<file path="src/rtl/cpu_pkg.sv">
// Shared types and default vectors for the fetch sequencer.
// Imported by the next-PC calculator and the sequencer top.
package cpu_pkg;

  typedef enum logic [1:0] {
    BOOT,
    FETCH,
    EXEC
  } state_t;

  typedef enum logic [2:0] {
    SEL_SEQ,
    SEL_BR,
    SEL_J,
    SEL_JR,
    SEL_EXC
  } sel_t;

  localparam logic [31:0] RESET_VECTOR_DEF = 32'h0000_0000;
  localparam logic [31:0] EXC_VECTOR_DEF   = 32'h0000_0080;

endpackage

</file>
<file path="src/rtl/next_pc_calc.sv">
// Combinational next-PC selection: sequential, branch, jump,
// jump-register and exception targets, resolved by fixed priority.
module next_pc_calc
  import cpu_pkg::*;
#(
  parameter logic [31:0] EXC_VECTOR = EXC_VECTOR_DEF
) (
  input  logic [31:0] i_pc,
  input  logic        i_exc,
  input  logic        i_jr_en,
  input  logic        i_jump_en,
  input  logic        i_branch_en,
  input  logic [31:0] i_branch_off,
  input  logic [25:0] i_jump_target,
  input  logic [31:0] i_jr_addr,
  output logic [31:0] o_next_pc,
  output logic [31:0] o_pc_plus4,
  output sel_t        o_sel
);

  logic [31:0] w_pc_plus4;
  logic [31:0] w_br_target;
  logic [31:0] w_j_target;
  logic [31:0] w_jr_target;

  assign w_pc_plus4  = i_pc + 32'd4;
  // Word offset scaled to bytes; wraps modulo 2^32.
  assign w_br_target = w_pc_plus4 + (i_branch_off << 2);
  assign w_j_target  = {w_pc_plus4[31:28], i_jump_target, 2'b00};
  assign w_jr_target = i_jr_addr & 32'hFFFF_FFFC;

  assign o_pc_plus4 = w_pc_plus4;

  always_comb begin
    o_sel     = SEL_SEQ;
    o_next_pc = w_pc_plus4;
    priority case (1'b1)
      i_exc: begin
        o_sel     = SEL_EXC;
        o_next_pc = EXC_VECTOR;
      end
      i_jr_en: begin
        o_sel     = SEL_JR;
        o_next_pc = w_jr_target;
      end
      i_jump_en: begin
        o_sel     = SEL_J;
        o_next_pc = w_j_target;
      end
      i_branch_en: begin
        o_sel     = SEL_BR;
        o_next_pc = w_br_target;
      end
      default: begin
        o_sel     = SEL_SEQ;
        o_next_pc = w_pc_plus4;
      end
    endcase
  end

endmodule

</file>
<file path="src/rtl/pc_sequencer.sv">
// Program counter owner and fetch/exec sequencer for the
// multi-cycle core: BOOT -> FETCH <-> EXEC.
module pc_sequencer
  import cpu_pkg::*;
#(
  parameter logic [31:0] RESET_VECTOR = RESET_VECTOR_DEF,
  parameter logic [31:0] EXC_VECTOR   = EXC_VECTOR_DEF
) (
  input  logic        clk,
  input  logic        rst_n,
  output logic        imem_req,
  output logic [31:0] imem_addr,
  input  logic        imem_ready,
  output logic        instr_valid,
  input  logic        stall,
  input  logic        branch_en,
  input  logic [31:0] branch_off,
  input  logic        jump_en,
  input  logic [25:0] jump_target,
  input  logic        jr_en,
  input  logic [31:0] jr_addr,
  input  logic        exc,
  output logic [31:0] pc,
  output logic [31:0] pc_plus4,
  output logic [31:0] epc
);

  state_t      r_state;
  logic [31:0] r_pc;
  logic [31:0] r_epc;
  logic        r_imem_req;
  logic        r_instr_valid;

  logic [31:0] w_next_pc;
  logic [31:0] w_pc_plus4;
  sel_t        w_sel;

  next_pc_calc #(
    .EXC_VECTOR (EXC_VECTOR)
  ) u_next_pc (
    .i_pc          (r_pc),
    .i_exc         (exc),
    .i_jr_en       (jr_en),
    .i_jump_en     (jump_en),
    .i_branch_en   (branch_en),
    .i_branch_off  (branch_off),
    .i_jump_target (jump_target),
    .i_jr_addr     (jr_addr),
    .o_next_pc     (w_next_pc),
    .o_pc_plus4    (w_pc_plus4),
    .o_sel         (w_sel)
  );

  always_ff @(posedge clk or negedge rst_n) begin
    if (!rst_n) begin
      r_state       <= BOOT;
      r_pc          <= RESET_VECTOR;
      r_epc         <= 32'h0;
      r_imem_req    <= 1'b0;
      r_instr_valid <= 1'b0;
    end else begin
      case (r_state)
        BOOT: begin
          r_state    <= FETCH;
          r_imem_req <= 1'b1;
        end
        FETCH: begin
          // Exception wins over a completing fetch.
          if (exc) begin
            r_epc <= r_pc;
            r_pc  <= EXC_VECTOR;
          end else if (imem_ready) begin
            r_state       <= EXEC;
            r_imem_req    <= 1'b0;
            r_instr_valid <= 1'b1;
          end
        end
        EXEC: begin
          if (!stall || exc) begin
            if (w_sel == SEL_EXC) begin
              r_epc <= r_pc;
            end
            r_pc          <= w_next_pc;
            r_state       <= FETCH;
            r_imem_req    <= 1'b1;
            r_instr_valid <= 1'b0;
          end
        end
        default: begin
          r_state       <= BOOT;
          r_imem_req    <= 1'b0;
          r_instr_valid <= 1'b0;
        end
      endcase
    end
  end

  assign imem_req    = r_imem_req;
  assign imem_addr   = r_pc;
  assign instr_valid = r_instr_valid;
  assign pc          = r_pc;
  assign pc_plus4    = w_pc_plus4;
  assign epc         = r_epc;

endmodule

</file>
<file path="config.mk">
export PLATFORM = ihp-sg13g2
export DESIGN_NAME = pc_sequencer
export DESIGN_NICKNAME = d
export VERILOG_FILES = /design/src/rtl/cpu_pkg.sv /design/src/rtl/next_pc_calc.sv /design/src/rtl/pc_sequencer.sv
export SDC_FILE = /design/constraint.sdc
export NUM_CORES = 1
export LEC_CHECK = 0
export BUFFER_PORTS_ARGS = -buffer_cell sg13g2_buf_2
export CORE_MARGIN = 20
export CORE_UTILIZATION = 56
export DETAILED_ROUTE_END_ITERATION = 10
export MAX_ROUTING_LAYER = Metal4
export PLACE_DENSITY = 0.84
export RECOVER_POWER = 50
export SETUP_SLACK_MARGIN = 0.4
export SKIP_CTS_REPAIR_TIMING = 1
export SYNTH_ARGS = -nofsm -noshare
export SYNTH_HDL_FRONTEND = slang
export SYNTH_HIERARCHICAL = 1
export SYNTH_SLANG_ARGS = --single-unit
</file>
<file path="constraint.sdc">
create_clock -name clk -period 3.35 [get_ports clk]
set_input_delay 0.1675 -clock clk [delete_from_list [all_inputs] [get_ports clk]]
set_output_delay 0.1675 -clock clk [all_outputs]
set_load 0.005 [all_outputs]
</file>
**Word-level counts from Yosys, hierarchy flattened**

Cells that the tools add are included.

- Flip-flop bits (word level): 68

- Mux-type cells: 27
- Equality and inequality tests: 8
- Reduce and logical (&&, ||, !) cells: 8
- $add $sub $neg: 2
- Bitwise gates (word level): 1

Operators by type and width:

| kind | count |
|---|---|
| $mux 32 | 9 |
| $pmux 32 s2 | 2 |
| $add 32x3->32 const B | 1 |
| $add 32x32->32 | 1 |
| $ne 2x2->1 const B | 5 |
| $mux 3 | 3 |
| $reduce_and 4->1 | 2 |
| $mux 1 | 7 |
| $mux 2 | 3 |
| $pmux 1 s3 | 2 |
| $pmux 2 s3 | 1 |
| $reduce_and 3->1 | 2 |
| $eq 3x3->1 const B | 1 |
| $eq 2x1->1 const B | 1 |
| $eq 2x2->1 const B | 1 |
| $logic_not 2->1 | 1 |
| $reduce_bool 2->1 | 1 |
| $logic_not 1->1 | 1 |
| $logic_or 1x1->1 | 1 |
| $not 1->1 | 1 |

**Longest topological paths before layout**

Gate-level depths: netlist (run 1).

- Depth in word-level cells: 8
- Depth in mapped cells: 27

**Modules after synthesis**

The synthesis (run 1) kept the hierarchy.

Modules (own cells, without submodules):

| module | cells an instance | sequential area each (um^2) | times used | area an instance (um^2) |
|---|---|---|---|---|
| next_pc_calc | 776 | 0.0 | 1 | 7625.2 |
| pc_sequencer | 224 | 3282.2 | 1 | 4924.8 |

**Worst setup path after synthesis (run 1)**

Ideal clock, no wire load.

- Path type: flip-flop to flip-flop
- Start: reg r_pc[4], in the netlist imem_addr[4]
- End: reg r_pc[26], in the netlist imem_addr[26]
- Cell stages (with the launch flop): 24
- Arrival: 2.904 ns
- Period minus slack after synthesis: 3.023 ns
- Slack: 0.327 ns
- Required time: 3.231 ns
- Cell sequence: dfrbpq_1 buf_8 nand4_1 buf_2 nor4_2 a21oi_1 o21ai_1 and3_1 nor3_1 nor4_2 o21ai_1 a221oi_1 a21oi_1 or3_1 nand3_1 a22oi_1 nor4_2 xor2_1 nand2_1 xnor2_1 a221oi_1 nor2_1 a22oi_1 inv_1

- Longest elaborated chain between the ends: 8

Ends and longest elaborated chain:

| item | line | source |
|---|---|---|
| start: declaration | pc_sequencer.sv:29 | `logic [31:0] r_pc;` |
| start signal: assignment | pc_sequencer.sv:83 | `r_pc <= w_next_pc;` |
| $add 32x3->32 (*) | next_pc_calc.sv:26 | `assign w_pc_plus4 = i_pc + 32'd4;` |
| $add 32x32->32 | next_pc_calc.sv:28 | `assign w_br_target = w_pc_plus4 + (i_branch_off << 2);` |
| $mux 32 (*) (4 in series) | next_pc_calc.sv:37 | `priority case (1'b1)` |
| via w_next_pc[26] | pc_sequencer.sv:34 | `logic [31:0] w_next_pc;` |
| $mux 32 (*) | pc_sequencer.sv:79 | `if (!stall \|\| exc) begin` |
| $pmux 32 s2 (*) | pc_sequencer.sv:62 | `case (r_state)` |

Mark *: on every way through the listed nets, which the timed path passes. The rest lies on a longest branch. The select of a mux whose other input is x is not followed.
A chain may end at the register's enable or synchronous reset.

**Worst setup path after layout (run 1)**

- Start: reg r_pc[10], in the netlist imem_addr[10]
- End: reg r_pc[28], in the netlist imem_addr[28]

- Longest elaborated chain between the ends: 8

Ends and longest elaborated chain:

| item | line |
|---|---|
| $add 32x3->32 (*) | next_pc_calc.sv:26 |
| $add 32x32->32 | next_pc_calc.sv:28 |
| $mux 32 | next_pc_calc.sv:37 |
| $mux 32 (*) (3 in series) | next_pc_calc.sv:37 |
| via w_next_pc[28] | pc_sequencer.sv:34 |
| $mux 32 (*) | pc_sequencer.sv:79 |
| $pmux 32 s2 (*) | pc_sequencer.sv:62 |

Marked as above.

==> out/metrics.yaml, run 1 <==
yosys:
  syn-num-nets: 1098
  synthDistinctLibCells: 35
  synth-main-ff-cell: "dfrbpq_1"
  yosysSeqAreaShare: 0.262
  synth.ff_latch_count: 67
  syn_area_sq_mm: 0.0126
  synthCells: 1000
  ys_top_cells_by_area: "dfrbpq_1 (26%), xnor2_1 (6.7%), buf_1 (5.9%)"
  avgSynthCellArea_sq_um: 12.6
  yosysWarnings: 4
  yosys.area.top_type: "dfrbpq_1"
  synth_top_area_share: 0.262
worst_setup_path:
  cpMaxStageDelayCell: "a221oi_1"
  critical_path_class: "reg2reg"
  cp-start-kind: "flip-flop"
  path_max_fanout: 6
  rr_worst_depth: 25
  worstPathArrival_ps: 3450
  end_kind: "flip-flop"
  max_stage_delay_ps: 260
  required_ps: 3530
clocking:
  htree_levels: 4
  cts_buffer_depth: 2
  cts_buffers: 17
  cts-root-buf: "buf_8"
  cts_tree: "done"
  clk_latency_ps: 290
  clk_pin_slew_ps: 30
  clock-sinks: 67
floorplan:
  fp.coreArea_sq_mm: 0.0214
  io_pins: 228
  initial_core_util: 0.585
  die_area_sq_mm: 0.0360
  die_x_um: 190
  die_y_um: 190
  fp-row-count: 38
  nWellTaps: 0
layout:
  mostFrequentLayoutCell: "buf_1"
  layout-drive-gt1-share: 0.197
  regArea_sq_mm: 0.00330
  num-fill-cells: 1048
  area_growth_syn_to_layout_pct: 24.9
  fin_nets: 1387
  mostFrequentLayoutCells: "buf_1 (203), buf_2 (189), inv_1 (95)"
  final_core_util: 0.731
  multi_input_area_sq_mm: 0.00780
  diodes: 0
grt:
  antenna_found_initial: 0
  grt_overflow: 0
  grt_pass1_vias: 7518
  grt_first_pass_wirelength_um: 51200
  grt_max_degree: 17
  grt_usage: 0.169
outcome:
  status: "finished with violations"
  violations: "fanout limit"
sta:
  setup_viol: 0
  skew_ps: 3.72
  worstMarginPinSlew_ps: 294
  slew_violations: 0
  hold_viol: 0
  rsz0062_at_grt: "true"
  fin_crit_ps: 3280
  min_period_over_period: 0.978
  drv_fanout: 1
  clock.fmax_mhz: 305
  max_slew_margin: 0.883
drt:
  first_pass_iters: 5
  drt_iter0_drc: 724
  detail_route.wl_per_cell_um: 27.0
  vias: 8289
  drt_wl_total_um: 35100
  viasPerCell: 6.37
  remaining_drc_errors: 0
  ant_nets: 0
power_and_ir_drop:
  ir_drop_uv: 2620
  p_sw_uw: 605
  p_int_uw: 2080
  power_frac_comb: 0.177
  p_per_area_mw_per_mm2: 171
  swShare: 0.225
  clkPwrFrac: 0.390
  p_seq_frac: 0.433
  p_leak_uw: 0.465
  fin_total_pwr_uw: 2690
placement:
  gp_congestion: 0.732
  hpwlAfterDp_um: 27500
  io_buffers: 223
min_path:
  min_path_cells: 3
  hold_path_class: "in2reg"
flow_run:
  maxCapViolations: 0
## per-layer routing
| metal | share of wire | wire, um | vias to the layer above | GRT usage |
|---|---|---|---|---|
| Metal1 | - | - | 4010 | - |
| Metal2 | 0.49 | 17400 | 3855 | 0.305 |
| Metal3 | 0.44 | 15500 | 424 | 0.191 |
| Metal4 | 0.063 | 2210 | 0 | 0.00284 |
| Metal5 | 0 | 0 | - | - |
## cell type report
type | instances | area share
Clock buffer | 19 | 0.0487
Clock inverter | 13 | 0.00451
Inverter | 83 | 0.0289
Multi-Input combinational cell | 723 | 0.498
Sequential cell | 67 | 0.210
Timing Repair Buffer | 397 | 0.210
## power groups by stage
stage | Clock (uW) | Combinational (uW) | Sequential [uW]
3_3_place_gp | 0 | 448 | 1170
3_5_place_dp | 0 | 458 | 1170
6_report | 1050 | 475 | 1160
2_1_floorplan | 0 | 298 | 1170
4_1_cts | 1060 | 461 | 1160
5_1_grt | 1100 | 518 | 1170
## path summary, 6_finish.rpt
check                                     startpoint                        end  slack, ps
max                        imem_addr[10]$_DFFE_PN0P_  imem_addr[28]$_DFFE_PN0P_         70
min                                       imem_ready     r_state[1]$_DFFE_PN0P_         80
max reg2reg                imem_addr[10]$_DFFE_PN0P_  imem_addr[28]$_DFFE_PN0P_         70
min reg2reg                  instr_valid$_DFFE_PN0P_    instr_valid$_DFFE_PN0P_        310
max in group asynchronous                      rst_n   imem_addr[4]$_DFFE_PN0P_       2330
min in group asynchronous                      rst_n         epc[0]$_DFFE_PN0P_        190
## flip-flops by register name (all words and copies together) (netlist names)
| signal | cells |
|---|---|
| r_state | 1 |
| imem_req | 1 |
| imem_addr | 32 |
| epc | 32 |
| instr_valid | 1 |
## logic make-up after synthesis
family / share of synthesized area
DFF: 0.262
buffers and inverters: 0.124
xor gates and xnor gates: 0.101
muxes: 0.0564
and+or+nand+nor: 0.255
AOI/OAI and AO/OA: 0.202
## Yosys cell counts (11+ instances only)
cell / instances
a21o_1: 17
a21oi_1: 63
a221oi_1: 28
a22oi_1: 55
and2_1: 25
buf_1: 102
buf_2: 13
dfrbpq_1: 67
inv_1: 83
mux2_1: 39
nand2_1: 88
nand2b_1: 35
nand3_1: 24
nand4_1: 15
nor2_1: 71
nor3_1: 21
o21ai_1: 81
or2_1: 13
or3_1: 11
xnor2_1: 58
xor2_1: 29
## worst max-delay path: cells and delay by family, from the launching register on
family / cells / cell delay (ps)
DFF: 1 / 220
xor gates and xnor gates: 3 / 420
AOI/OAI and AO/OA: 7 / 780
and+or+nand+nor: 10 / 1320
buffers and inverters: 5 / 460
## metrics by stage
| step | std cells | instance area (sq um) | setup WS (ps) | hold slack (ps) | TNS [ps] |
|---|---|---|---|---|---|
| final | 1302 | 15700 | 72.3 | 75.1 | 0 |
| after global routing | 1302 | 15700 | -174 | 84.4 | -700 |
| after CTS | 1245 | 15200 | -98.9 | 57.4 | -171 |
| after detailed placement | 1213 | 14300 | -57.0 | 309 | -90.1 |
| after global placement | 1213 | 14300 | 82.9 | 297 | 0 |
| after floorplan | 1000 | 12600 | 363 | 223 | 0 |
(Power assumes the default switching activity.)
==> inputs of run 2 (changes only) <==
--- a/config.mk
+++ b/config.mk
@@ -8,6 +8,8 @@
 export BUFFER_PORTS_ARGS = -buffer_cell sg13g2_buf_2
 export CORE_MARGIN = 20
 export CORE_UTILIZATION = 56
+export CTS_BUF_LIST = sg13g2_buf_8 sg13g2_buf_16
+export CTS_CLUSTER_SIZE = 7
 export DETAILED_ROUTE_END_ITERATION = 10
 export MAX_ROUTING_LAYER = Metal4
 export PLACE_DENSITY = 0.84
==> constraint.sdc (replaced) <==
create_clock -name clk -period 3.35 [get_ports clk]
set_input_delay 0.1675 -clock clk [delete_from_list [all_inputs] [get_ports clk]]
set_output_delay 0.1675 -clock clk [all_outputs]
set_load 0.1 [all_outputs]
==> run 2 against run 1 <==
  * The run ends with fanout limit, setup timing unresolved
  * Flip-flop and latch count did not move
  * Fmax decreased by 2.8%
  * Die area unchanged
  * Design area fell by 1.6%
  * Sequential power about the same
  * Worst hold slack lost 10 ps
  * First-iteration DRC count rose by 4.7%
  * Critical endpoint is now imem_addr[26]$_DFFE_PN0P_
  * Largest cell class unchanged
  * Largest power group unchanged
  * Highest routed layer unchanged
==> out/metrics.yaml, run 2 (synthesis gave the netlist of run 1 again) <==
layout:
  area_growth_syn_to_layout_pct: 22.8
  mostFrequentLayoutCells: "buf_1 (193), buf_2 (171), inv_1 (98)"
  fin_nets: 1359
  diodes: 0
  layout-drive-gt1-share: 0.186
  mostFrequentLayoutCell: "buf_1"
  num-fill-cells: 1093
drt:
  detail_route.wl_per_cell_um: 25.9
  wl_metal4_um: 1520
  ant_nets: 0
  drt_iter0_drc: 758
  remaining_drc_errors: 0
  viasPerCell: 6.14
  metal2Wirelength_um: 16100
  drt_wl_total_um: 33100
  first_pass_iters: 5
  wl_metal3_um: 15400
  top_layer_used: "Metal4"
  vias: 7826
floorplan:
  die_y_um: 190
  fp-row-count: 38
  die_area_sq_mm: 0.0360
  die_x_um: 190
  io_pins: 228
  nWellTaps: 0
  fp.coreArea_sq_mm: 0.0214
  initial_core_util: 0.585
worst_setup_path:
  crit_path_start: "imem_addr[6]$_DFFE_PN0P_"
  worst-r2r-setup-slack_ps: -20
  r2r-end: "imem_addr[26]$_DFFE_PN0P_"
  required_ps: 3530
  r2r_start: "imem_addr[6]$_DFFE_PN0P_"
  worstPathArrival_ps: 3550
  end_kind: "flip-flop"
  path_max_fanout: 8
  rr_worst_depth: 23
  critical_path_class: "reg2reg"
  cp-start-kind: "flip-flop"
sta:
  slew_violations: 0
  hold_viol: 0
  rsz0062_at_grt: "true"
  setup_viol: 2
  min_period_over_period: 1.01
  fin_ws_ps: -20.8
  max_slew_margin: 0.814
  drv_fanout: 1
  clock.fmax_mhz: 297
  worstMarginPinSlew_ps: 466
  fin_crit_ps: 3370
  holdWs_ps: 64.7
  fin_setup_tns_ps: -27.3
  skew_ps: 7.34
power_and_ir_drop:
  p_leak_uw: 0.471
  ir_drop_uv: 20700
  p_per_area_mw_per_mm2: 189
  fin_total_pwr_uw: 2910
grt:
  grt_pass1_vias: 7478
  grt_overflow: 0
  grt_usage: 0.164
  grt_first_pass_wirelength_um: 49900
  grt_max_degree: 17
  antenna_found_initial: 0
min_path:
  hold_path_class: "in2reg"
  min-delay-start: "imem_ready"
  hold_end: "r_state[1]$_DFFE_PN0P_"
  min_path_cells: 3
clocking:
  cts_tree: "done"
  cts_buffer_depth: 2
  clk_pin_slew_ps: 30
  cts_buffers: 17
  clock-sinks: 67
  htree_levels: 4
  clk_latency_ps: 290
  cts-root-buf: "buf_8"
placement:
  hpwlAfterDp_um: 27000
  pre_cts_ws_ps: -60.9
  io_buffers: 223
  gp_congestion: 0.750
outcome:
  status: "finished with violations"
  violations: "fanout limit, setup timing"
flow_run:
  maxCapViolations: 0
-- run 2: cell types whose count changed in the layout (fill, tap and decap cells not counted), sizes merged --
cell | previous run | this run
buf | 416 | 386
inv | 96 | 98
-- run 2: stage by stage --
stage	cells	cell area [sq um]	util
2_1_floorplan	1000	12600	-
3_3_place_gp	1211	14400	0.670
3_5_place_dp	1211	14400	0.670
4_1_cts	1243	15200	0.709
5_1_grt	1274	15400	0.719
6_report	1274	15400	0.719
-- run 2: critical path, stage by stage, from the launching register on --
cell,delay [ps]
dfrbpq_2,200
nand4_1,170
buf_8,130
nor4_2,240
buf_2,160
xnor2_1,70
nor3_1,80
nand2b_1,100
nand4_1,200
nor3_2,160
o21ai_1,110
a221oi_1,240
a21oi_1,120
or3_1,200
nand3_1,110
a22oi_1,110
nor4_2,140
xor2_1,150
nand2_1,80
xnor2_1,130
a221oi_1,170
nor2_1,70
a22oi_1,80
inv_1,40
-- run 2: area by class of cell --
type	instances	area (sq um)	area share
Multi-Input combinational cell	723	7780	0.504
Sequential cell	67	3310	0.215
Timing Repair Buffer	369	3050	0.198
Clock buffer	17	749	0.0486
Inverter	83	452	0.0293
Clock inverter	15	81.6	0.00530
-- run 2: metal layers --
metal | global-route usage | vias up
Metal1 | - | 3966
Metal2 | 0.286 | 3568
Metal3 | 0.195 | 292
Metal4 | 0 | 0
Metal5 | - | -
-- run 2: worst max path at each step --
stage                           endpoint  slack (ps)  cells past startpoint
2_1_floorplan  imem_addr[31]$_DFFE_PN0P_        -550                     22
5_1_grt        imem_addr[26]$_DFFE_PN0P_        -210                     23
6_report       imem_addr[26]$_DFFE_PN0P_         -20                     23
3_3_place_gp   imem_addr[26]$_DFFE_PN0P_          60                     23
3_5_place_dp   imem_addr[26]$_DFFE_PN0P_         -60                     23
4_1_cts        imem_addr[26]$_DFFE_PN0P_         -70                     23
-- run 2: report_power, final --
group          internal (uW)  total (uW)  switching [uW]
clock                    727        1040             311
combinational            208         706             497
sequential              1140        1160            24.3
total                   2070        2910             833
